===== src/rtl/afifo_wptr_full.sv =====
`default_nettype none
//------------------------------------------------------------------------------
// Module      : afifo_wptr_full
// Description : Write-side pointer, Gray pointer, full / level / overflow flags
//               of an asynchronous FIFO, entirely in the write clock domain.
//               Optional almost-full flag guarded by macro AFIFO_ALMOST_FULL_EN.
// Revision    : 1.0 - initial release
//------------------------------------------------------------------------------
module afifo_wptr_full #(
    parameter int ADDR_WIDTH            = 4,
    parameter int ALMOST_FULL_THRESHOLD = 2
) (
    input  logic                  clk,
    input  logic                  reset,
    input  logic                  wr_en_i,
    input  logic [ADDR_WIDTH:0]   rptr_gray_sync_i,
    output logic [ADDR_WIDTH-1:0] waddr_o,
    output logic                  wr_accept_o,
    output logic [ADDR_WIDTH:0]   wptr_gray_o,
    output logic                  full_o,
    output logic [ADDR_WIDTH:0]   level_o,
    output logic                  overflow_o,
    output logic                  almost_full_o
);

    // Elaboration-time sanity checks on the configuration.
    if (ADDR_WIDTH < 2) begin : g_addr_width_check
        $error("afifo_wptr_full: ADDR_WIDTH must be >= 2");
    end
    if (ALMOST_FULL_THRESHOLD < 0) begin : g_threshold_check
        $error("afifo_wptr_full: ALMOST_FULL_THRESHOLD must be >= 0");
    end

    logic [ADDR_WIDTH:0] r_wbin;
    logic [ADDR_WIDTH:0] r_wgray;
    logic                r_full;
    logic [ADDR_WIDTH:0] r_level;
    logic                r_overflow;

    logic                w_accept;
    logic [ADDR_WIDTH:0] w_wbin_next;
    logic [ADDR_WIDTH:0] w_wgray_next;
    logic [ADDR_WIDTH:0] w_rptr_full_cmp;
    logic [ADDR_WIDTH:0] w_rbin;
    logic [ADDR_WIDTH:0] w_level_next;
    logic                w_full_next;

    // The accept decision uses the registered full flag, so a write arriving in
    // the same cycle the read pointer frees a slot is still rejected.
    assign w_accept     = wr_en_i & ~r_full;
    assign w_wbin_next  = r_wbin + (ADDR_WIDTH+1)'(w_accept);
    assign w_wgray_next = w_wbin_next ^ (w_wbin_next >> 1);

    // Full when the write pointer is exactly one lap ahead: top two Gray bits
    // inverted, remaining bits equal.
    assign w_rptr_full_cmp = {~rptr_gray_sync_i[ADDR_WIDTH:ADDR_WIDTH-1],
                              rptr_gray_sync_i[ADDR_WIDTH-2:0]};
    assign w_full_next     = (w_wgray_next == w_rptr_full_cmp);

    // Gray to binary: each binary bit is the XOR of all Gray bits at and above it.
    for (genvar i = 0; i <= ADDR_WIDTH; i++) begin : g_gray2bin
        assign w_rbin[i] = ^(rptr_gray_sync_i >> i);
    end

    assign w_level_next = w_wbin_next - w_rbin;

    always_ff @(posedge clk) begin
        if (reset) begin
            r_wbin     <= '0;
            r_wgray    <= '0;
            r_full     <= 1'b0;
            r_level    <= '0;
            r_overflow <= 1'b0;
        end else begin
            r_wbin     <= w_wbin_next;
            r_wgray    <= w_wgray_next;
            r_full     <= w_full_next;
            r_level    <= w_level_next;
            r_overflow <= r_overflow | (wr_en_i & r_full);
        end
    end

`ifdef AFIFO_ALMOST_FULL_EN
    localparam logic [ADDR_WIDTH+1:0] c_DEPTH = (ADDR_WIDTH+2)'(2**ADDR_WIDTH);
    // Thresholds beyond the depth simply mean "always almost full".
    localparam logic [ADDR_WIDTH+1:0] c_AF_THRESH =
        (ALMOST_FULL_THRESHOLD >= 2**ADDR_WIDTH) ? c_DEPTH
                                                 : (ADDR_WIDTH+2)'(ALMOST_FULL_THRESHOLD);

    logic                  r_almost_full;
    logic [ADDR_WIDTH+1:0] w_free_next;

    assign w_free_next = c_DEPTH - {1'b0, w_level_next};

    always_ff @(posedge clk) begin
        if (reset) begin
            r_almost_full <= 1'b0;
        end else begin
            r_almost_full <= (w_free_next <= c_AF_THRESH);
        end
    end

    assign almost_full_o = r_almost_full;
`else
    assign almost_full_o = 1'b0;
`endif

    assign waddr_o     = r_wbin[ADDR_WIDTH-1:0];
    assign wr_accept_o = w_accept;
    assign wptr_gray_o = r_wgray;
    assign full_o      = r_full;
    assign level_o     = r_level;
    assign overflow_o  = r_overflow;

endmodule
`default_nettype wire


===== config.mk =====
export PLATFORM = ihp-sg13g2
export DESIGN_NAME = afifo_wptr_full
export DESIGN_NICKNAME = d
export VERILOG_FILES = /design/src/rtl/afifo_wptr_full.sv
export SDC_FILE = /design/constraint.sdc
export NUM_CORES = 1
export LEC_CHECK = 0
export BUFFER_PORTS_ARGS = -buffer_cell sg13g2_buf_2
export CAP_MARGIN = 20
export CORE_AREA = 18 18 81 84
export DETAILED_ROUTE_END_ITERATION = 10
export DIE_AREA = 0 0 99 102
export HOLD_SLACK_MARGIN = 0.05
export PLACE_DENSITY = 0.78
export SETUP_SLACK_MARGIN = 0.2
export SYNTH_ARGS = -nofsm -noshare
export SYNTH_HDL_FRONTEND = slang
export SYNTH_SLANG_ARGS = --single-unit

===== constraint.sdc =====
create_clock -name clk -period 2.1 [get_ports clk]
set_input_delay 0.42 -clock clk [delete_from_list [all_inputs] [get_ports clk]]
set_output_delay 0.42 -clock clk [all_outputs]
set_load 0.05 [all_outputs]

==> metrics, run 1 <==
mux contribution to synthesized area 6.32%; Placer Congestion 0.454; DP HPWL 3.06 mm; fillers 238; WP data arrival 1.79 ns; initial antenna violation count 0; unrepaired setup endpoints after global routing false; total number of vias 1008; Inst Count DP 178; HP Class flop to flop; Clock transition at path regs 0.05 ns; nets@finish 193; total die area 10100 sq um; Post-Layout Cell Count 183; total CTS buffers 5; Power Dens Cells 309 nW/um^2; core area 4010 sq um; Mapped Cells 137; Post-Syn Area 2070 sq um; Clock Latency Late Sink 0.19 ns; # resized after CTS 0; outcome completed; Slew Viols, Final 0; average cell area after synthesis 15.1 sq um; Total Wirelength 3.71 mm; CTS root buffer buf_2; Sequential cell area 784 sq um; endpoints failing setup 0; P_leak 106 nW; fin crit share 82.1%; CTS tree built; Die H 102 um; Final ANT Viol Nets 0; CTS Sinks 16; max-cap viol count 0; startpoint types primary input; post-route minimum period 1.72 ns; post-CTS setup buffers 0; Iteration-0 DRC Markers 68; # rows 17; I/O Buffers 24; global-route wire length before repair 6.26 mm; maximum fanout along the worst path 7; Max Fclk 0.580 GHz; setup TNS 0 ns; share of cells above drive strength 1 19.1%; P&R area growth vs syn 18.1%; # hold bufs at CTS 0; CTS Buffer Depth 2; simple-gate share of the synthesized area 23.4%; type of the worst setup path primary input to flop; drt pass-1 iters 4; area of the multi-input gates 1170 sq um; Die Span X 99 um; largest family of logic cells by synthesized area simple AND/OR/NAND/NOR gates; final hold viol count 0; CP required 2.17 ns; synth unique cells 33; Setup Skew 0.00446 ns; DR vias/cell 5.51; largest net degree at the start of global routing 9; Max-slew headroom 86.7%; Inserted Diodes 0; total grt overflow 0; Initial Util 51.6%; GRT Util Overall 5.58%; htree depth 2; VDD IR max 0.00199 V; vias in the first global route 994; Tap Cells 0; sequential fraction of the synthesis area 37.9%; DRC violation count after routing 0; Seq cells post-synth 16; post-synthesis xor/xnor area fraction 14.7%; number of top-level pins 26; Ys Warns 1; Setup crit end kind flop; Slew @ Worst Pin 0.334 ns; wire length per cell 20.3 um; Compound-Gate Fraction of Synth Area 12.2%; max-fanout violation count 0
final timing paths:
check | from | end | slack (ns) | cells after the start
worst max-delay path | rptr_gray_sync_i[3] | level_o[4]$_SDFF_PP0_ | 0.38 | 8
worst min-delay path | overflow_o$_SDFF_PP0_ | overflow_o$_SDFF_PP0_ | 0.30 | 2
worst max register to register | r_wbin[0]$_SDFF_PP0_ | level_o[4]$_SDFF_PP0_ | 0.50 | 8
worst min register to register | overflow_o$_SDFF_PP0_ | overflow_o$_SDFF_PP0_ | 0.30 | 2
metrics by stage:
step                worst slack (ns)  util (%)  hold slack, ns  total power (W)  area (sq um)
finish                         0.376      60.9           0.298         0.000754          2440
global route                   0.285      60.9           0.321         0.000792          2440
CTS                            0.391      60.9           0.303         0.000758          2440
detailed placement             0.195      59.8           0.289         0.000650          2400
global placement               0.283      59.8           0.273         0.000643          2400
floorplan                      0.384         -           0.405         0.000602          2180
synth_stat cells, drive strengths merged:
library cell,n,share of area [%]
nand2b,6,2.6
mux2,7,6.3
nor2b,5,2.2
buf,8,3.4
or2,2,0.96
or3,2,1.3
nand4,1,0.53
and3,2,1.2
dfrbpq,16,38
o21ai,12,5.3
tielo,1,0.35
and4,1,0.70
xnor2,17,12
a221oi,2,1.4
nor4,1,0.53
tiehi,1,0.35
nand2,4,1.4
a21o,3,1.9
a22oi,1,0.52
nor2,22,7.7
inv,5,1.3
nor3,1,0.79
nand3,2,0.88
xor2,4,2.8
or4,1,0.70
nand3b,3,1.8
a21oi,7,3.1
critical path, cell delays in order:
cell,delay [ns]
buf_2,0.09
xnor2_1,0.19
xnor2_1,0.34
a21o_1,0.15
a22oi_1,0.13
and4_1,0.13
or4_1,0.20
mux2_1,0.14
registers in the layout, summed over array words and instances, names as in the netlist:
signal,cells
wptr_gray_o,4
full_o,1
overflow_o,1
level_o,5
r_wbin,5
cell type report:
class                      instances  area share, %
tie                               17           5.05
timing repair buffer              34           11.9
sequential                        16           32.1
multi-input combinational        106           48.0
clock buffer                       5           1.86
inverter                           5           1.11
cells in the final DEF (no fill, tap or decap), types with 2 or more instances in the layout:
master    synthesis  final
and3_1            2      2
mux2_2            2      2
a21o_1            2      2
buf_2             3     29
nand3b_1          3      3
o21ai_1          12     12
dfrbpq_1         16     16
xnor2_1          17     17
nand3_1           2      2
xor2_1            4      4
inv_1             5      5
nor2b_1           5      5
a21oi_1           7      7
buf_1             4     10
mux2_1            5      5
a221oi_1          2      2
nand2_1           4      4
nand2b_1          6      6
nor2_1           22     22
tiehi             1     16
per-layer routing:
layer,vias to the layer above,wire [um],GRT usage (%)
Metal5,-,0,0
Metal4,0,84,0
Metal3,21,1450,7.62
Metal2,441,2180,15.5
Metal1,546,-,-
power breakdown:
part           switching, W  internal [W]
Combinational      0.000120     0.0000760
Clock             0.0000625     0.0000469
Sequential       0.00000721      0.000441
Total              0.000190      0.000564
kinds of logic (layout without fill, tap and decap cells):
group | Yosys count | in the layout
muxes | 7 | 7
other | 2 | 17
xor gates and xnor gates | 21 | 21
DFF | 16 | 16
buffers and inverters | 13 | 44
AOI/OAI and AO/OA | 25 | 25
and+or+nand+nor | 53 | 53
Note: power is estimated with default switching activity, not from simulation.
==> run 2, diff against run 1 <==
--- a/config.mk
+++ b/config.mk
@@ -5,13 +5,13 @@
 export SDC_FILE = /design/constraint.sdc
 export NUM_CORES = 1
 export LEC_CHECK = 0
+export ABC_AREA = 1
 export BUFFER_PORTS_ARGS = -buffer_cell sg13g2_buf_2
 export CAP_MARGIN = 20
 export CORE_AREA = 18 18 81 84
 export DETAILED_ROUTE_END_ITERATION = 10
 export DIE_AREA = 0 0 99 102
 export HOLD_SLACK_MARGIN = 0.05
-export PLACE_DENSITY = 0.78
 export SETUP_SLACK_MARGIN = 0.2
 export SYNTH_ARGS = -nofsm -noshare
 export SYNTH_HDL_FRONTEND = slang
==> constraint.sdc (replaced) <==
create_clock -name clk -period 1.6 [get_ports clk]
set_input_delay 0.32 -clock clk [delete_from_list [all_inputs] [get_ports clk]]
set_output_delay 0.32 -clock clk [all_outputs]
set_load 0.05 [all_outputs]
==> metrics, run 2 <==
total die area 10100 sq um; WP data arrival 1.39 ns; DRC violation count after routing 0; Final ANT Viol Nets 0; Max Fclk 0.751 GHz; Pwr Total 0.000943 W; top post-synthesis cells by area dfrbpq_1 (49%), xnor2_1 (14%), nand2_2 (5.5%); Seq cells post-synth 16; vias in the first global route 628; CTS root buffer buf_2; final hold viol count 0; global-route wire length before repair 3.98 mm; core area 4010 sq um; CTS tree built; I/O Buffers 24; total CTS buffers 5; commonest non-fill, non-tap cells in the layout buf_2 (29), tiehi (16), xnor2_1 (15), dfrbpq_1 (15), buf_1 (11); Die Span X 99 um; post-route minimum period 1.33 ns; total number of vias 682; Synth Flop Type dfrbpq_1; CTS Sinks 16; max-cap viol count 0; most common cell after layout, fill and taps aside buf_2; Ys Warns 1; number of top-level pins 26; outcome completed; Iteration-0 DRC Markers 37; average cell area after synthesis 16.2 sq um; fin crit share 83.2%; Initial Util 39.5%; Tap Cells 0; Mapped Cells 98; Slew Viols, Final 0; Setup Skew 0.00946 ns; P_leak 131 nW; Total Wirelength 2.62 mm; area leader, netlist dfrbpq_1; Setup crit end kind flop; Layout Utilization 50.6%; Slew @ Worst Pin 0.147 ns; HP Class flop to flop; Clock Latency Late Sink 0.19 ns; largest net degree at the start of global routing 7; maximum fanout along the worst path 4; worst hold margin 0.285 ns; Die H 102 um; # hold bufs at CTS 0; sequential fraction of the synthesis area 49.5%; synth unique cells 21; htree depth 2; DR vias/cell 4.52; endpoints failing setup 0; drt pass-1 iters 4; Clock transition at path regs 0.05 ns; Inserted Diodes 0; CTS Buffer Depth 2; GRT Util Overall 3.95%; total grt overflow 0; area of the multi-input gates 744 sq um; wire length per cell 17.4 um; CP required 1.65 ns; initial antenna violation count 0; DP HPWL 2.12 mm; P&R area growth vs syn 28.2%; startpoint types primary input; Synth top area share 49.5%; Max-slew headroom 94.2%; Sequential cell area 786 sq um; nets@finish 161; unrepaired setup endpoints after global routing false; type of the worst setup path primary input to flop; Power Dens Cells 465 nW/um^2; # rows 17; fillers 248; Commonest cells post-synth dfrbpq_1 (16), xnor2_1 (15), nand2_1 (9), nor2_1 (9), nand2_2 (8); Post-Syn Area 1580 sq um; VDD IR max 0.00191 V; share of cells above drive strength 1 28.5%; top-count cell post-synth dfrbpq_1; setup TNS 0 ns; max-fanout violation count 0; Placer Congestion 0.454
## run 2: kinds of logic after synthesis
kind of cell | share of synthesized area [%]
and+or+nand+nor | 26.5
xor gates and xnor gates | 14.7
DFF | 49.5
AOI/OAI and AO/OA | 5.38
buffers and inverters | 3.09
other | 0.916
## run 2: critical path: stages
cell	delay [ns]
buf_2	0.06
nor2b_2	0.12
nand3_1	0.15
nand2b_1	0.12
buf_1	0.07
nand2b_1	0.08
nand2_2	0.09
xnor2_1	0.13
xnor2_1	0.12
nor4_1	0.12
## run 2: layer usage
metal	track usage, %	vias up	routed length, um
Metal2	11.5	267	1690
Metal1	-	412	-
Metal4	0	0	25
Metal5	0	-	0
Metal3	5.02	3	904
## run 2: metrics by stage
| step | cell area, sq um | instances | setup slack, ns |
|---|---|---|---|
| 6_report | 2030 | 151 | 0.269 |
| 5_1_grt | 2030 | 151 | 0.188 |
| 4_1_cts | 1960 | 143 | 0.257 |
| 2_1_floorplan | 1690 | 113 | 0.0293 |
| 3_3_place_gp | 1920 | 138 | 0.0719 |
| 3_5_place_dp | 1920 | 138 | 0.0526 |
## run 2: report_power, final
| group | internal, W | switching, W | total, W |
|---|---|---|---|
| sequential | 0.000581 | 0.00000626 | 0.000587 |
| combinational | 0.0000737 | 0.000135 | 0.000209 |
| clock | 0.0000617 | 0.0000853 | 0.000147 |
| total | 0.000716 | 0.000227 | 0.000943 |
## run 2: repair_timing
item,CTS,global route
setup buffers,0,8
gates resized for setup,0,3
endpoints found under the setup margin,0,2
## run 2: area by class of cell
type | count | area share, %
inverters | 6 | 1.70
multi-input cells | 72 | 36.6
tie cells | 17 | 6.08
repair buffers | 35 | 14.7
flip-flops and latches | 16 | 38.7
clock buffers | 5 | 2.23
## run 2: final timing paths
| check | cells after the start | startpoint | to | slack, ns |
|---|---|---|---|---|
| min | 2 | overflow_o$_SDFF_PP0_ | overflow_o$_SDFF_PP0_ | 0.29 |
| min reg2reg | 2 | overflow_o$_SDFF_PP0_ | overflow_o$_SDFF_PP0_ | 0.29 |
| max | 10 | wr_en_i | full_o$_SDFF_PP0_ | 0.27 |
| max reg2reg | 9 | full_o$_SDFF_PP0_ | full_o$_SDFF_PP0_ | 0.30 |
==> run 3, diff against run 2 <==
==> constraint.sdc (replaced) <==
create_clock -name clk -period 1.28 [get_ports clk]
set_input_delay 0.256 -clock clk [delete_from_list [all_inputs] [get_ports clk]]
set_output_delay 0.256 -clock clk [all_outputs]
set_load 0.05 [all_outputs]
==> metrics, run 3 (synthesis results as in run 2) <==
reg-to-reg endpoint r_wbin[2]$_SDFF_PP0_; DR vias/cell 4.51; Clock transition at path regs 0.05 ns; max-cap viol count 0; CTS tree built; VDD IR max 0.00535 V; CTS root buffer buf_2; vias in the first global route 768; Max-slew headroom 93.5%; number of top-level pins 26; CP startpoint full_o$_SDFF_PP0_; cell mode on critical path buf_1; Max Fclk 0.795 GHz; global-route wire length before repair 4.82 mm; P_leak 122 nW; commonest non-fill, non-tap cells in the layout buf_1 (43), buf_2 (31), tiehi (16); WP depth 12; Crit path max-delay family buffers and inverters; Setup crit end r_wbin[2]$_SDFF_PP0_; CTS Buffer Depth 2; initial antenna violation count 0; Die H 102 um; P&R area growth vs syn 44.8%; Metal2 usage 13.9%; Die Span X 99 um; Initial Util 39.5%; Metal4 Track Usage GR 0%; total number of vias 839; max-fanout violation count 0; cell count of the worst reg-to-reg path 12; Routed Metal4 length 88 um; total CTS buffers 5; Layout Utilization 57.2%; htree depth 2; Slew @ Worst Pin 0.162 ns; Clock Latency Late Sink 0.19 ns; I/O Buffers 24; drt pass-1 iters 4; most common cell after layout, fill and taps aside buf_1; # rows 17; Final ANT Viol Nets 0; GRT Util Overall 4.59%; Setup crit end kind flop; Setup Skew 0.00155 ns; CTS Sinks 16; area of the multi-input gates 740 sq um; CP Buf/Inv Count 8; Total Wirelength 2.97 mm; nets@finish 193; Worst path max stage delay 0.20 ns; worst-path cell chain nor2b_2, nand3_1, buf_2, xnor2_1, buf_1, buf_1, buf_1, buf_1, buf_1, buf_1, buf_1, nor2_2; # hold bufs at CTS 0; CP required 1.36 ns; endpoints failing setup 0; DP HPWL 2.27 mm; WP data arrival 1.34 ns; core area 4010 sq um; fin crit share 98.3%; maximum fanout along the worst path 3; total grt overflow 0; worst hold margin 0.226 ns; Sequential cell area 786 sq um; Crit-path slowest cell dfrbpq_2; R2R Path Start full_o$_SDFF_PP0_; Tap Cells 0; Slew Viols, Final 0; R2R setup slack 0.02 ns; final hold viol count 0; Placer Congestion 0.451; wire length per cell 16.0 um; fillers 209; largest net degree at the start of global routing 7; Metal3 Use GR 5.35%; startpoint types flop; busiest grt layer Metal2; Inserted Diodes 0; DRC violation count after routing 0; post-route minimum period 1.26 ns; routed wl Metal3 869 um; Metal2 wire length 1.98 mm; total die area 10100 sq um; type of the worst setup path flop to flop; Power Dens Cells 553 nW/um^2; HP Class primary input to flop; unrepaired setup endpoints after global routing true; Iteration-0 DRC Markers 47; outcome completed; share of cells above drive strength 1 24.7%
-- run 3: changes by cell type in the layout (fill, tap and decap cells not counted), sizes merged --
cell and delta:
buf +35
-- run 3: metal layers --
metal	vias to the layer above	share of wire, %
Metal3	23	29
Metal2	335	67
Metal5	-	1.0
Metal1	478	-
Metal4	3	3.0
-- run 3: timing repair --
action	CTS	global route
setup endpoints to repair	5	9
gates resized for setup	3	1
setup buffers	14	2
pin swaps	5	3
-- run 3: stage by stage --
step	TNS, ns	total power [W]	setup WS [ns]	std cells	instance area (sq um)
global route	-0.399	0.00134	-0.101	186	2290
finish	0	0.00127	0.0216	186	2290
detailed placement	-0.226	0.00103	-0.109	162	2100
global placement	-0.145	0.00103	-0.0785	162	2100
floorplan	-0.701	0.000933	-0.227	113	1690
CTS	0	0.00127	0.0677	184	2280
-- run 3: final cells by class --
cell class	instances	share of cell area [%]
flip-flops and latches	16	34.3
multi-input cells	72	32.3
repair buffers	67	23.6
tie cells	17	5.38
clock buffers	8	2.93
inverters	6	1.58
-- run 3: where the power goes --
part	internal, W	total [W]	switching [W]
clock network	0.000103	0.000219	0.000116
registers	0.000725	0.000733	0.00000791
logic	0.000129	0.000315	0.000187
total	0.000957	0.00127	0.000310
-- run 3: worst min-delay path by stage --
| stage | start | to | slack [ns] | cells after the start |
|---|---|---|---|---|
| 2_1_floorplan | wr_en_i | overflow_o$_SDFF_PP0_ | 0.38 | 2 |
| 3_3_place_gp | overflow_o$_SDFF_PP0_ | overflow_o$_SDFF_PP0_ | 0.28 | 2 |
| 3_5_place_dp | overflow_o$_SDFF_PP0_ | overflow_o$_SDFF_PP0_ | 0.28 | 2 |
| 4_1_cts | reset | level_o[0]$_SDFF_PP0_ | 0.22 | 2 |
| 5_1_grt | reset | wptr_gray_o[0]$_SDFF_PP0_ | 0.20 | 2 |
| 6_report | reset | level_o[0]$_SDFF_PP0_ | 0.23 | 2 |
